--- src/rtl/sdram_pkg.sv ---
// Shared definitions for the SDRAM controller: arbiter states,
// SDRAM command encodings {cs_n,ras_n,cas_n,we_n} and bus field widths.
package sdram_pkg;

   localparam int CMD_W  = 4;
   localparam int BA_W   = 2;
   localparam int ADDR_W = 13;
   localparam int BUS_W  = CMD_W + BA_W + ADDR_W;

   typedef enum logic [2:0] {
      INIT  = 3'd0,
      ARBIT = 3'd1,
      AREF  = 3'd2,
      WRITE = 3'd3,
      READ  = 3'd4
   } state_t;

   localparam logic [CMD_W-1:0] CMD_NOP  = 4'b0111;
   localparam logic [CMD_W-1:0] CMD_PRE  = 4'b0010;
   localparam logic [CMD_W-1:0] CMD_AREF = 4'b0001;
   localparam logic [CMD_W-1:0] CMD_ACT  = 4'b0011;
   localparam logic [CMD_W-1:0] CMD_WR   = 4'b0100;
   localparam logic [CMD_W-1:0] CMD_RD   = 4'b0101;
   localparam logic [CMD_W-1:0] CMD_MRS  = 4'b0000;

   // Idle bus value driven while the arbiter owns the pins
   localparam logic [BUS_W-1:0] BUS_NOP = {CMD_NOP, {BA_W{1'b0}}, {ADDR_W{1'b0}}};

endpackage

--- src/rtl/sdram_ref_timer.sv ---
// Periodic refresh request generator. Counts while run is high, raises
// aref_pend at each terminal count and flags aref_miss if a new interval
// elapses while the previous request is still outstanding.
module sdram_ref_timer
   import sdram_pkg::*;
#(
   parameter int REF_CYCLES = 390,
   parameter int CNT_W      = 10
) (
   input  logic clk,
   input  logic rst_n,
   input  logic run,
   input  logic ack,
   output logic aref_pend,
   output logic aref_miss
);

   localparam logic [CNT_W-1:0] TERM_CNT = CNT_W'(REF_CYCLES - 1);

   logic [CNT_W-1:0] cnt_q, cnt_d;
   logic             pend_q, pend_d;
   logic             miss_q, miss_d;
   logic             term;

   // Counter wrap, request set-over-clear and sticky miss detection
   always_comb begin
      term   = run && (cnt_q == TERM_CNT);
      cnt_d  = cnt_q;
      pend_d = pend_q;
      miss_d = miss_q;
      if (!run) begin
         cnt_d = '0;
      end else if (term) begin
         cnt_d = '0;
      end else begin
         cnt_d = cnt_q + CNT_W'(1);
      end
      if (term) begin
         pend_d = 1'b1;
      end else if (ack) begin
         pend_d = 1'b0;
      end
      if (term && pend_q) begin
         miss_d = 1'b1;
      end
   end

   // Timer state registers
   always_ff @(posedge clk or negedge rst_n) begin
      if (!rst_n) begin
         cnt_q  <= '0;
         pend_q <= 1'b0;
         miss_q <= 1'b0;
      end else begin
         cnt_q  <= cnt_d;
         pend_q <= pend_d;
         miss_q <= miss_d;
      end
   end

   assign aref_pend = pend_q;
   assign aref_miss = miss_q;

endmodule

--- src/rtl/sdram_arbit.sv ---
// SDRAM bus arbiter: gives the command/address pins to the init sequencer
// until init completes, then to refresh, write or read engines by fixed
// priority, one burst at a time with no preemption.
module sdram_arbit
   import sdram_pkg::*;
#(
   parameter int REF_CYCLES = 390,
   parameter int CNT_W      = 10
) (
   input  logic              clk,
   input  logic              rst_n,
   input  logic              init_end,
   input  logic [BUS_W-1:0]  init_bus,
   input  logic [BUS_W-1:0]  aref_bus,
   input  logic              aref_end,
   input  logic [BUS_W-1:0]  wr_bus,
   input  logic              wr_end,
   input  logic [BUS_W-1:0]  rd_bus,
   input  logic              rd_end,
   input  logic              wr_trig,
   input  logic              rd_trig,
   output logic              aref_en,
   output logic              wr_en,
   output logic              rd_en,
   output logic [CMD_W-1:0]  sdram_cmd,
   output logic [BA_W-1:0]   sdram_ba,
   output logic [ADDR_W-1:0] sdram_addr,
   output logic              busy,
   output logic              aref_miss
);

   state_t           state_q, state_d;
   logic             wr_pend_q, wr_pend_d;
   logic             rd_pend_q, rd_pend_d;
   logic             aref_pend;
   logic             aref_ack;
   logic             timer_run;
   logic [BUS_W-1:0] bus_sel;

   assign timer_run = (state_q != INIT);
   assign aref_ack  = (state_q == ARBIT) && aref_pend;

   sdram_ref_timer #(
      .REF_CYCLES (REF_CYCLES),
      .CNT_W      (CNT_W)
   ) u_ref_timer (
      .clk       (clk),
      .rst_n     (rst_n),
      .run       (timer_run),
      .ack       (aref_ack),
      .aref_pend (aref_pend),
      .aref_miss (aref_miss)
   );

   // Next-state selection: fixed priority refresh > write > read in ARBIT
   always_comb begin
      state_d = state_q;
      unique case (state_q)
         INIT:  if (init_end) state_d = ARBIT;
         ARBIT: begin
            if (aref_pend)      state_d = AREF;
            else if (wr_pend_q) state_d = WRITE;
            else if (rd_pend_q) state_d = READ;
         end
         AREF:  if (aref_end) state_d = ARBIT;
         WRITE: if (wr_end)   state_d = ARBIT;
         READ:  if (rd_end)   state_d = ARBIT;
         default: state_d = INIT;
      endcase
   end

   // Request latches: set wins over the grant-time clear, dropped in INIT
   always_comb begin
      wr_pend_d = wr_pend_q;
      rd_pend_d = rd_pend_q;
      if (state_q == INIT) begin
         wr_pend_d = 1'b0;
         rd_pend_d = 1'b0;
      end else begin
         if (wr_trig) begin
            wr_pend_d = 1'b1;
         end else if ((state_q == ARBIT) && (state_d == WRITE)) begin
            wr_pend_d = 1'b0;
         end
         if (rd_trig) begin
            rd_pend_d = 1'b1;
         end else if ((state_q == ARBIT) && (state_d == READ)) begin
            rd_pend_d = 1'b0;
         end
      end
   end

   // State and request registers
   always_ff @(posedge clk or negedge rst_n) begin
      if (!rst_n) begin
         state_q   <= INIT;
         wr_pend_q <= 1'b0;
         rd_pend_q <= 1'b0;
      end else begin
         state_q   <= state_d;
         wr_pend_q <= wr_pend_d;
         rd_pend_q <= rd_pend_d;
      end
   end

   // Grants and pin mux decoded from the state register alone
   always_comb begin
      aref_en = 1'b0;
      wr_en   = 1'b0;
      rd_en   = 1'b0;
      bus_sel = BUS_NOP;
      unique case (state_q)
         INIT:  bus_sel = init_bus;
         ARBIT: bus_sel = BUS_NOP;
         AREF:  begin aref_en = 1'b1; bus_sel = aref_bus; end
         WRITE: begin wr_en   = 1'b1; bus_sel = wr_bus;   end
         READ:  begin rd_en   = 1'b1; bus_sel = rd_bus;   end
         default: bus_sel = init_bus;
      endcase
   end

   assign busy = (state_q != ARBIT);
   assign {sdram_cmd, sdram_ba, sdram_addr} = bus_sel;

endmodule

--- config.mk ---
export PLATFORM = ihp-sg13g2
export DESIGN_NAME = sdram_arbit
export DESIGN_NICKNAME = d
export VERILOG_FILES = /design/src/rtl/sdram_pkg.sv /design/src/rtl/sdram_ref_timer.sv /design/src/rtl/sdram_arbit.sv
export SDC_FILE = /design/constraint.sdc
export NUM_CORES = 1
export LEC_CHECK = 0
export BUFFER_PORTS_ARGS = -buffer_cell sg13g2_buf_2
export CAP_MARGIN = 20
export CORE_MARGIN = 25
export CORE_UTILIZATION = 45
export DETAILED_ROUTE_END_ITERATION = 10
export GPL_TIMING_DRIVEN = 0
export MAX_ROUTING_LAYER = Metal4
export PLACE_DENSITY_LB_ADDON = 0.3
export SYNTH_ARGS = -nofsm -noshare
export SYNTH_HDL_FRONTEND = slang
export SYNTH_SLANG_ARGS = --single-unit
--- constraint.sdc ---
create_clock -name clk -period 1.24 [get_ports clk]
set_input_delay 0.124 -clock clk [delete_from_list [all_inputs] [get_ports clk]]
set_output_delay 0.124 -clock clk [all_outputs]
set_load 0.02 [all_outputs]
# After elaboration in Yosys (flattened, before gate mapping)
# Index checks and enable logic that the tools add are counted.
[word_totals] output_inout_bits=24 ff_bits=17 word_cells=47 input_bits=84
[op_classes] add_sub_neg=1 mux=22 reduce_logical=10 eq_ne=8
[op_table] op="$pmux W19 S4" count=1
[op_table] op="$mux W3" count=7
[op_table] op="$mux W10" count=2
[op_table] op="$pmux W3 S5" count=1
[op_table] op="$mux W1" count=11
[op_table] op="$add A10 B1 Y10 const B" count=1
[op_table] op="$eq A10 B9 Y1 const B" count=1
[op_table] op="$eq A3 B2 Y1 const B" count=3
[op_table] op="$reduce_bool A3 Y1" count=3
[op_table] op="$eq A3 B3 Y1 const B" count=2
[op_table] op="$logic_and A1 B1 Y1" count=5
[op_table] op="$eq A3 B1 Y1 const B" count=1
[op_table] op="$logic_not A3 Y1" count=1
[op_table] op="$ne A3 B1 Y1 const B" count=1
[op_table] op="$reduce_bool A2 Y1" count=1

# Longest topological paths before layout
# Gate-level depths: netlist (run 1).
[depth] depth_word=9 depth_mapped=6 ltp_nobuf=4

# Hierarchy
# From an unflattened synthesis (run 1), not the netlist that was laid out.
[hier_totals] cells_unflattened=265 hier_area_um2=3657.6
[by_module_without_submodules] module="sdram_arbit" area_each_um2=2637.9 seq_area_each_um2=244.9 cells_per_inst=212 instances=1
[by_module_without_submodules] module="sdram_ref_timer" area_each_um2=1019.7 seq_area_each_um2=587.9 cells_per_inst=53 instances=1

# Worst setup path before layout (run 1)
# Ideal clock, no wire load.
[synth_path] path_kind="reg-to-output" from="register state_q[2]" to="output sdram_addr[0]" required_time_ps=1116 path_slack_ps=314 arrival_ps=802 path_buffers=3 path_stages_with_launch=6 cell_sequence="dfrbpq_1 -> buf_8 -> buf_4 -> buf_2 -> o21ai_1 -> o21ai_1"
[synth_via] elab_chain_cells=2 elab_cells_between_ends=5 classes_between="4 x eq/ne; 1 x mux"
[synth_rtl] element="from (decl)" line="sdram_arbit.sv:32" rtl="state_t state_q, state_d;"
[synth_rtl] element="from (signal assigned)" line="sdram_arbit.sv:100" rtl="state_q <= state_d;"
[synth_rtl] element="$eq A3 B3 Y1 (tied with other cells)" line="sdram_arbit.sv:112" rtl="unique case (state_q)"
[synth_rtl] element="$pmux W19 S4 *" line="sdram_arbit.sv:112"
[synth_rtl] element="to (decl)" line="sdram_arbit.sv:27" rtl="output logic [ADDR_W-1:0] sdram_addr,"
# Mark *: on every way between the ends. The rest lies on a longest branch, timed or not.

# Worst setup path in the final report (run 1)
[layout_path] from="register state_q[0]" to="output sdram_addr[12]"
# Same word-level chain as after synthesis.

==> run_results.csv, run 1 <==
group,metric,value,unit
critical_path,startpoint,"state_q[0]",
yosys,ys.flop_type,"dfrbpq_1",
cells_and_area,layout_common_cells,"buf_2, o21ai_1, mux2_1",
critical_path,path_class,"flop to output port",
drt,metal4_length,234,microns
placement,dp_hpwl,8.65,mm
timing,worst_pin_slew,230,ps
placement,dpl.cell_count,355,
drt,wl_per_cell,28.3,microns
floorplanning,tap_cells,0,
yosys,synth_simple_gate_area_share,21.1,%
clock_tree,clock_path_buffers,2,
yosys,synth_xor_area_share,4.06,%
yosys,synth-compound-area-share,21.0,%
floorplanning,die_h,135,microns
clock_tree,clock_latency,180,ps
cells_and_area,drive_above_1_share,39.0,%
timing,fin_crit_sh,101,%
timing,hold_ws,105,ps
drt,drtPass1Iterations,4,
drt,drc,0,
critical_path,cp_slowest_cell,"dfrbpq_1",
yosys,synth_top_area_cell,"dfrbpq_1",
floorplanning,rows,21,
critical_path,critical-path-top-delay-family,"buffers and inverters",
status,violations,"negative setup slack",
timing,max_freq,796,MHz
placement,gp_congestion,0.787,
cells_and_area,multi_input_area,2130,sq um
clock_tree,tritoncts,"done",
global_routing,grt_pass1_vias,2199,
critical_path,end_kind,"output port",
critical_path,rr_startpoint,"state_q[0]",
drt,drt_iter0_markers,119,
yosys,synth_fp_nets,313,
power,leakagePower,146,nW
clock_tree,numCtsBuffers,5,
yosys,synth_cells,229,
cells_and_area,num_antenna_cells,0,
yosys,synth_comb_area_leader,"simple AND/OR/NAND/NOR gates",
global_routing,grt_max_degree,9,
drt,ant_nets,0,
floorplanning,die_width,135,microns
cells_and_area,register_area,835,sq um
global_routing,antenna_found_initial,0,
floorplanning,initial_utilization,48.2,%
timing,drv_fanout,0,
clock_tree,cts_root_buffer,"buf_4",
yosys,yosys_warnings,1,
global_routing,gr-usage-all-layers,10.6,%
timing,worst_slack,-16.0,ps
cells_and_area,fin_nets,460,
yosys,synth_top_area_share,25.9,%
yosys,synthDistinctLibCells,28,
drt,vias_per_cell,5.70,
critical_path,critPathMaxFanout,8,
yosys,syn_avg_cell_area,14.0,sq um
floorplanning,io_pins,108,
timing,finalHoldViolations,0,
clock_tree,htree_num_levels,2,
power,powerDensity,1030,nW/um^2
timing,post-route-min-period,1260,ps
min_path,hp-class,"primary input to flop",
timing,skew,5.08,ps
cells_and_area,n_fill_cell,333,
min_path,min_from,"rd_trig",
timing,slew_headroom,90.8,%
timing,rsz0062_at_grt,"true",
critical_path,worstPathRequired,1120,ps
floorplanning,core,6670,sq um
cells_and_area,area_growth,56.3,%
cells_and_area,layout.cells.non_filler,377,
clock_tree,cts.clk_slew.worst_paths,40,ps
cells_and_area,final_common_cell,"buf_2",
status,status,"complete, but fails checks",
critical_path,start_kind,"flop",
flow_run,drv_cap,0,
clock_tree,clkSinkCount,17,
global_routing,grt_overflow_total,0,
global_routing,grt_first_pass_wirelength,15.4,mm
drt,wl_metal2,5.51,mm
placement,placed_area,4320,sq um
yosys,netlist_area,3220,sq um
yosys,synth_seq_area_share,25.9,%
yosys,synth.area.mux_share,19.8,%
yosys,ys_ff_latch,17,
drt,wirelength,10.7,mm
clock_tree,hold_buffers,0,
critical_path,path_cells,"buf_8, buf_2, buf_8, buf_16, mux2_1, o21ai_1, o21ai_1, buf_2",
drt,routed-wl-metal3,4.92,mm
cells_and_area,final_cell_area,5030,sq um
placement,port_buffers,107,
timing,setup_viol,5,
critical_path,critPathBufInv,5,
critical_path,cpPeakStageDelay,190,ps
drt,vias,2149,
power,peakVddDrop,12.6,mV
timing,final_max_slew_viol_count,0,
floorplanning,fp.dieArea,18100,sq um
critical_path,critPathArrivalTime,1130,ps
yosys,synth_area_leaders,"dfrbpq_1, mux2_1, o21ai_1",
-- what timing repair did --
| action | CTS | global route |
|---|---|---|
| setup buffers | 12 | 5 |
| endpoints found under the setup margin | 25 | 27 |
| resized for setup | 50 | 20 |
| pin swaps | 8 | 13 |
-- cell type report --
cell class	instances	share of cell area [%]
inverter	6	0.650
sequential	17	16.6
buffer	17	7.94
clock inverter	3	0.325
timing repair buffer	140	30.7
multi-input combinational	189	42.3
clock buffer	5	1.44
-- synth_stat cells, types with 2 or more instances --
| cell | n |
|---|---|
| inv_1 | 6 |
| and2_1 | 3 |
| nand2_1 | 6 |
| nor3_1 | 5 |
| dfrbpq_1 | 17 |
| nand2b_1 | 23 |
| a221oi_1 | 3 |
| buf_1 | 4 |
| or3_1 | 3 |
| mux2_1 | 35 |
| nand3_1 | 3 |
| buf_2 | 7 |
| nand4_1 | 2 |
| xnor2_1 | 5 |
| buf_4 | 3 |
| or2_1 | 4 |
| a22oi_1 | 19 |
| a21oi_1 | 5 |
| or4_1 | 2 |
| nor2_1 | 21 |
| o21ai_1 | 42 |
| buf_8 | 2 |
| xor2_1 | 4 |
-- sequential cells by signal (all words and copies together) (netlist names) --
signal and flops:
u_ref_timer.cnt_q 10, u_ref_timer.aref_pend 1, state_q 3, rd_pend_q 1, u_ref_timer.aref_miss 1, wr_pend_q 1
-- kinds of logic (layout without fill, tap and decap cells) --
family,Yosys count,count (layout)
and+or+nand+nor,76,76
xor gates and xnor gates,9,9
muxes,35,35
AOI/OAI and AO/OA,69,69
DFF,17,17
buffers and inverters,23,171
-- worst paths after layout --
path / to / slack, ps / cells past startpoint
worst max-delay path: sdram_addr[12] / -20 / 8
max in group asynchronous: state_q[0] / 820 / 2
worst max register to register: u_ref_timer.cnt_q[1] / 100 / 8
worst min-delay path: rd_pend_q / 110 / 3
worst min register to register: u_ref_timer.aref_miss / 310 / 1
min in group asynchronous: u_ref_timer.cnt_q[9] / 120 / 1
-- power by group --
group / total, mW / switching [mW] / internal [mW]
clock: 0.281 / 0.126 / 0.155
combinational: 3.89 / 1.81 / 2.08
sequential: 0.983 / 0.0644 / 0.919
total: 5.16 / 2.00 / 3.15
-- metrics by stage --
step | util, % | setup TNS (ps) | worst slack [ps] | total power [mW]
floorplan | - | 0 | 314 | 2.91
global placement | 62.8 | 0 | 199 | 3.74
detailed placement | 64.8 | -6350 | -384 | 3.92
CTS | 73.7 | -760 | -99.4 | 4.98
global route | 75.4 | -968 | -94.8 | 5.43
finish | 75.4 | -38.5 | -16.0 | 5.16
-- metal layers --
layer	vias to the layer above	share of wire, %	global-route usage [%]
Metal5	-	0	-
Metal4	0	2.2	0
Metal3	46	46	12.4
Metal2	968	52	18.9
Metal1	1135	-	-
-- worst min-delay path: cells and delay by family --
kind / cells / cell delay (ps)
compound gates: 1 / 40
buf+inv: 1 / 60
simple gates: 1 / 30
No activity file was read; power rests on OpenSTA's default activity.
==> run 2: changes to the inputs <==
Settings changed: CORE_ASPECT_RATIO from default to 0.8, PLACE_DENSITY from default to 0.84, PLACE_DENSITY_LB_ADDON 0.3 to default.
==> run_results.csv, run 2 (synthesis gave the netlist of run 1 again) <==
group,metric,value,unit
drt,wl_per_cell,31.5,microns
critical_path,worstPathRequired,1120,ps
power,leakagePower,156,nW
cells_and_area,final_cell_area,5060,sq um
status,status,"complete, but fails checks",
drt,wl_metal2,6.15,mm
timing,fin_crit_sh,106,%
clock_tree,hold_buffers,0,
clock_tree,clkSinkCount,17,
timing,slew_headroom,90.7,%
cells_and_area,num_antenna_cells,0,
critical_path,critPathMaxFanout,8,
cells_and_area,largest_register_ffs,10,
drt,routed-wl-metal3,5.43,mm
cells_and_area,final_common_cell,"buf_2",
status,violations,"negative setup slack",
critical_path,end_kind,"output port",
cells_and_area,fin_nets,465,
placement,port_buffers,107,
critical_path,critPathArrivalTime,1190,ps
clock_tree,numCtsBuffers,5,
power,total_power,5.31,mW
critical_path,cp_slowest_cell,"dfrbpq_2",
cells_and_area,largestRegisters,"u_ref_timer.cnt_q (10), state_q (3)",
floorplanning,initial_utilization,47.8,%
floorplanning,fp.dieArea,18100,sq um
power,peakVddDrop,12.5,mV
clock_tree,cts_root_buffer,"buf_4",
placement,gp_congestion,0.760,
drt,vias_per_cell,6.13,
critical_path,path_common_cell,"buf_16",
timing,rsz0062_at_grt,"true",
timing,hold_ws,91.6,ps
timing,finalHoldViolations,0,
timing,skew,6.32,ps
global_routing,grt_overflow_total,0,
drt,metal4_length,436,microns
placement,placed_area,4320,sq um
critical_path,start_kind,"flop",
critical_path,path_class,"flop to output port",
global_routing,grt_max_degree,9,
clock_tree,clock_latency,190,ps
drt,drc,0,
global_routing,antenna_found_initial,0,
cells_and_area,final_core_util,75.2,%
floorplanning,rows,19,
drt,drtPass1Iterations,4,
clock_tree,clock_path_buffers,2,
timing,setup_viol,17,
critical_path,path_cells,"buf_8, buf_16, buf_16, buf_16, buf_16, buf_16, buf_1, o21ai_1, o21ai_1, buf_2",
cells_and_area,n_fill_cell,296,
floorplanning,core,6720,sq um
clock_tree,cts.clk_slew.worst_paths,40,ps
drt,wirelength,12.0,mm
timing,final_max_slew_viol_count,0,
critical_path,cpPeakStageDelay,200,ps
drt,drt_iter0_markers,121,
floorplanning,die_h,126,microns
cells_and_area,max_flop_register,"u_ref_timer.cnt_q",
cells_and_area,area_growth,57.3,%
timing,post-route-min-period,1310,ps
clock_tree,htree_num_levels,2,
timing,worst_pin_slew,234,ps
timing,worst_slack,-72.1,ps
flow_run,drv_cap,0,
placement,dp_hpwl,9.01,mm
clock_tree,tritoncts,"done",
floorplanning,die_width,145,microns
global_routing,grt_pass1_vias,2288,
timing,max_freq,762,MHz
drt,ant_nets,0,
floorplanning,tap_cells,0,
global_routing,grt_first_pass_wirelength,17.3,mm
cells_and_area,layout_common_cells,"buf_2, o21ai_1, mux2_1",
power,powerDensity,1050,nW/um^2
min_path,hp-class,"primary input to flop",
global_routing,gr-usage-all-layers,12.1,%
timing,drv_fanout,0,
cells_and_area,drive_above_1_share,39.5,%
drt,vias,2343,
floorplanning,io_pins,108,
## run 2: cell types whose count changed in the layout (fill, tap and decap cells not counted)
cell | previous run | this run
buf_1 | 19 | 21
buf_4 | 9 | 11
buf_16 | 11 | 10
buf_2 | 114 | 115
buf_8 | 9 | 10
dfrbpq_1 | 16 | 15
dfrbpq_2 | 1 | 2
## run 2: worst max-delay path: cells and delay by family, from the launching register on
kind	cells	cell delay, ps
flops	1	200
compound gates	2	170
buf+inv	8	620
## run 2: layout make-up
class                           instances  area (sq um)  share of cell area (%)
Buffer                                 16           336                    6.64
Clock buffer                            5          72.6                    1.43
Clock inverter                          3          16.3                   0.323
Inverter                                6          32.7                   0.646
Multi-Input combinational cell        189          2130                    42.1
Sequential cell                        17           836                    16.5
Timing Repair Buffer                  146          1640                    32.4
## run 2: path summary, 6_finish.rpt
path                                  startpoint                     to  slack [ps]  cells past startpoint
setup reg to reg                      state_q[0]   u_ref_timer.cnt_q[7]          70                      7
setup / recovery                      state_q[2]          sdram_addr[1]         -70                     10
min in group asynchronous                  rst_n   u_ref_timer.cnt_q[9]         120                      1
hold / removal                           rd_trig              rd_pend_q          90                      3
hold reg to reg            u_ref_timer.aref_miss  u_ref_timer.aref_miss         320                      1
max in group asynchronous                  rst_n  u_ref_timer.aref_miss         570                      3
## run 2: through the flow
step	setup WS [ps]	setup TNS (ps)	std cells
after floorplan	314	0	229
after global placement	183	0	336
after detailed placement	-379	-6140	355
after CTS	-96.8	-360	379
after global routing	-151	-1850	382
final	-72.1	-658	382
## run 2: layer usage
metal	GRT usage (%)	vias to the layer above	part of all wire (%)
Metal3	13.7	95	45
Metal2	21.7	1103	51
Metal1	-	1145	-
Metal4	0.354	0	3.6
Metal5	-	-	0
## run 2: where the power goes
group	internal (mW)	switching, mW
Sequential	0.922	0.0883
Combinational	2.11	1.90
Clock	0.155	0.146
## run 2: timing repair
item                       4_1_cts  5_1_grt
pin swaps                       16       12
setup endpoints to repair       23       24
resized for setup               56       10
setup buffers                   16        4
==> run 3: changes to the inputs <==
Settings changed: PLACE_DENSITY 0.84 to 0.8.
==> run_results.csv, run 3 (synthesis gave the netlist of run 1 again) <==
group,metric,value,unit
floorplanning,tap_cells,0,
timing,max_freq,760,MHz
global_routing,antenna_found_initial,0,
critical_path,critPathMaxFanout,8,
critical_path,worstPathRequired,1290,ps
clock_tree,clkSinkCount,17,
global_routing,grt_first_pass_wirelength,17.9,mm
critical_path,critPathArrivalTime,1370,ps
floorplanning,rows,19,
cells_and_area,drive_above_1_share,39.2,%
global_routing,grt_max_degree,9,
power,p_seq_share,18.6,%
drt,wirelength,12.2,mm
floorplanning,io_pins,108,
power,clkPwrFrac,5.3,%
cells_and_area,n_fill_cell,270,
timing,slew_headroom,91.0,%
timing,worst_slack,-75.8,ps
floorplanning,die_h,126,microns
critical_path,path_class,"flop to flop",
cells_and_area,largest_register_ffs,10,
power,peakVddDrop,14.7,mV
cells_and_area,largestRegisters,"u_ref_timer.cnt_q (10), state_q (3)",
clock_tree,clock_latency,190,ps
floorplanning,core,6720,sq um
critical_path,r2r.worst_path.cells,12,
floorplanning,initial_utilization,47.8,%
power,cellInternalPower,3.33,mW
min_path,hp-class,"primary input to asynchronous set/reset pin",
timing,post-route-min-period,1320,ps
cells_and_area,register_area,838,sq um
clock_tree,cts_root_buffer,"buf_4",
global_routing,grt_pass1_vias,2428,
power,total_power,5.49,mW
power,powerDensity,1070,nW/um^2
critical_path,end_kind,"flop",
power,p_switching,2.17,mW
cells_and_area,multi_input_area,2120,sq um
drt,ant_nets,0,
timing,fin_crit_sh,106,%
cells_and_area,layout_common_cells,"buf_2, o21ai_1, mux2_1",
timing,rsz0062_at_grt,"true",
clock_tree,clock_path_buffers,2,
cells_and_area,max_flop_register,"u_ref_timer.cnt_q",
clock_tree,tritoncts,"done",
clock_tree,htree_num_levels,2,
critical_path,worst_r2r_endpoint,"state_q[0]",
status,violations,"negative setup slack",
cells_and_area,num_antenna_cells,0,
placement,port_buffers,107,
drt,drt_iter0_markers,231,
clock_tree,cts.clk_slew.worst_paths,40,ps
power,switching_share,39.5,%
clock_tree,numCtsBuffers,5,
power,comb_power_share,76.1,%
timing,skew,4.77,ps
status,status,"complete, but fails checks",
cells_and_area,fin_nets,466,
drt,drc,0,
power,leakagePower,157,nW
drt,wl_per_cell,32.0,microns
critical_path,start_kind,"flop",
cells_and_area,final_core_util,76.7,%
cells_and_area,layout.cells.non_filler,383,
floorplanning,fp.dieArea,18100,sq um
timing,finalHoldViolations,0,
placement,gp_congestion,0.682,
cells_and_area,final_common_cell,"buf_2",
placement,dp_hpwl,8.69,mm
timing,drv_fanout,0,
timing,setup_viol,9,
timing,worst_pin_slew,227,ps
floorplanning,die_width,145,microns
critical_path,crit_end,"state_q[0]",
global_routing,gr-usage-all-layers,12.3,%
cells_and_area,area_growth,60.3,%
critical_path,startpoint,"state_q[1]",
timing,final_max_slew_viol_count,0,
placement,dpl.cell_count,355,
critical_path,rr_startpoint,"state_q[1]",
flow_run,drv_cap,0,
drt,drtPass1Iterations,4,
drt,vias_per_cell,6.35,
critical_path,regToRegSetupSlack,-80,ps
drt,vias,2432,
global_routing,grt_overflow_total,0,
-- run 3: changes by cell type in the layout (fill, tap and decap cells not counted), sizes merged --
cell | before | now
buf | 167 | 168
-- run 3: power by group through the flow --
stage / logic, mW / registers, mW / clock network [mW]
2_1_floorplan: 1.93 / 0.975 / 0
3_3_place_gp: 2.73 / 0.989 / 0
3_5_place_dp: 2.92 / 0.991 / 0
4_1_cts: 3.80 / 0.986 / 0.293
5_1_grt: 4.44 / 1.03 / 0.318
6_report: 4.18 / 1.02 / 0.291
-- run 3: stage by stage --
step / TNS [ps] / hold WS (ps) / instance area (sq um) / worst slack (ps)
2_1_floorplan: 0 / 219 / 3220 / 314
3_3_place_gp: 0 / 291 / 4190 / 199
3_5_place_dp: -6110 / 297 / 4320 / -388
4_1_cts: -103 / 97.7 / 5000 / -29.4
5_1_grt: -1460 / 110 / 5150 / -133
6_report: -264 / 112 / 5150 / -75.8
-- run 3: per-layer routing --
metal	routed length (microns)	part of all wire [%]	global-route usage [%]
Metal2	6330	52	24.0
Metal3	4540	37	11.4
Metal4	1370	11	1.80
Metal5	0	0	-
-- run 3: area by class of cell --
cell class                 count  share of cell area, %
timing repair buffer         147                   32.5
sequential                    17                   16.3
buffer                        16                   7.75
multi-input combinational    189                   41.2
clock inverter                 3                  0.317
clock buffer                   5                   1.41
inverter                       6                  0.634
-- run 3: how the worst min path moves through the flow --
stage,startpoint,endpoint,slack [ps],cells past startpoint
after floorplan,rst_n,rd_pend_q,220,0
after global placement,rd_trig,rd_pend_q,290,3
after detailed placement,rst_n,u_ref_timer.cnt_q[6],300,1
after CTS,rd_trig,rd_pend_q,100,3
after global routing,rst_n,u_ref_timer.cnt_q[9],110,1
final,rst_n,u_ref_timer.cnt_q[9],110,1
-- run 3: timing repair --
item                       CTS  global route
setup buffers               15             7
setup endpoints to repair   25            22
pin swaps                   15            10
gates resized for setup     54            16
hold buffers                 0             0
-- run 3: critical path, stage by stage (launching register included) --
cell and delay [ps]:
dfrbpq_2 200, buf_8 80, buf_16 80, nor2_2 80, buf_2 100, buf_1 80, buf_1 70, buf_1 60
buf_1 80, buf_1 80, a22oi_1 80, or2_1 130, o21ai_1 50
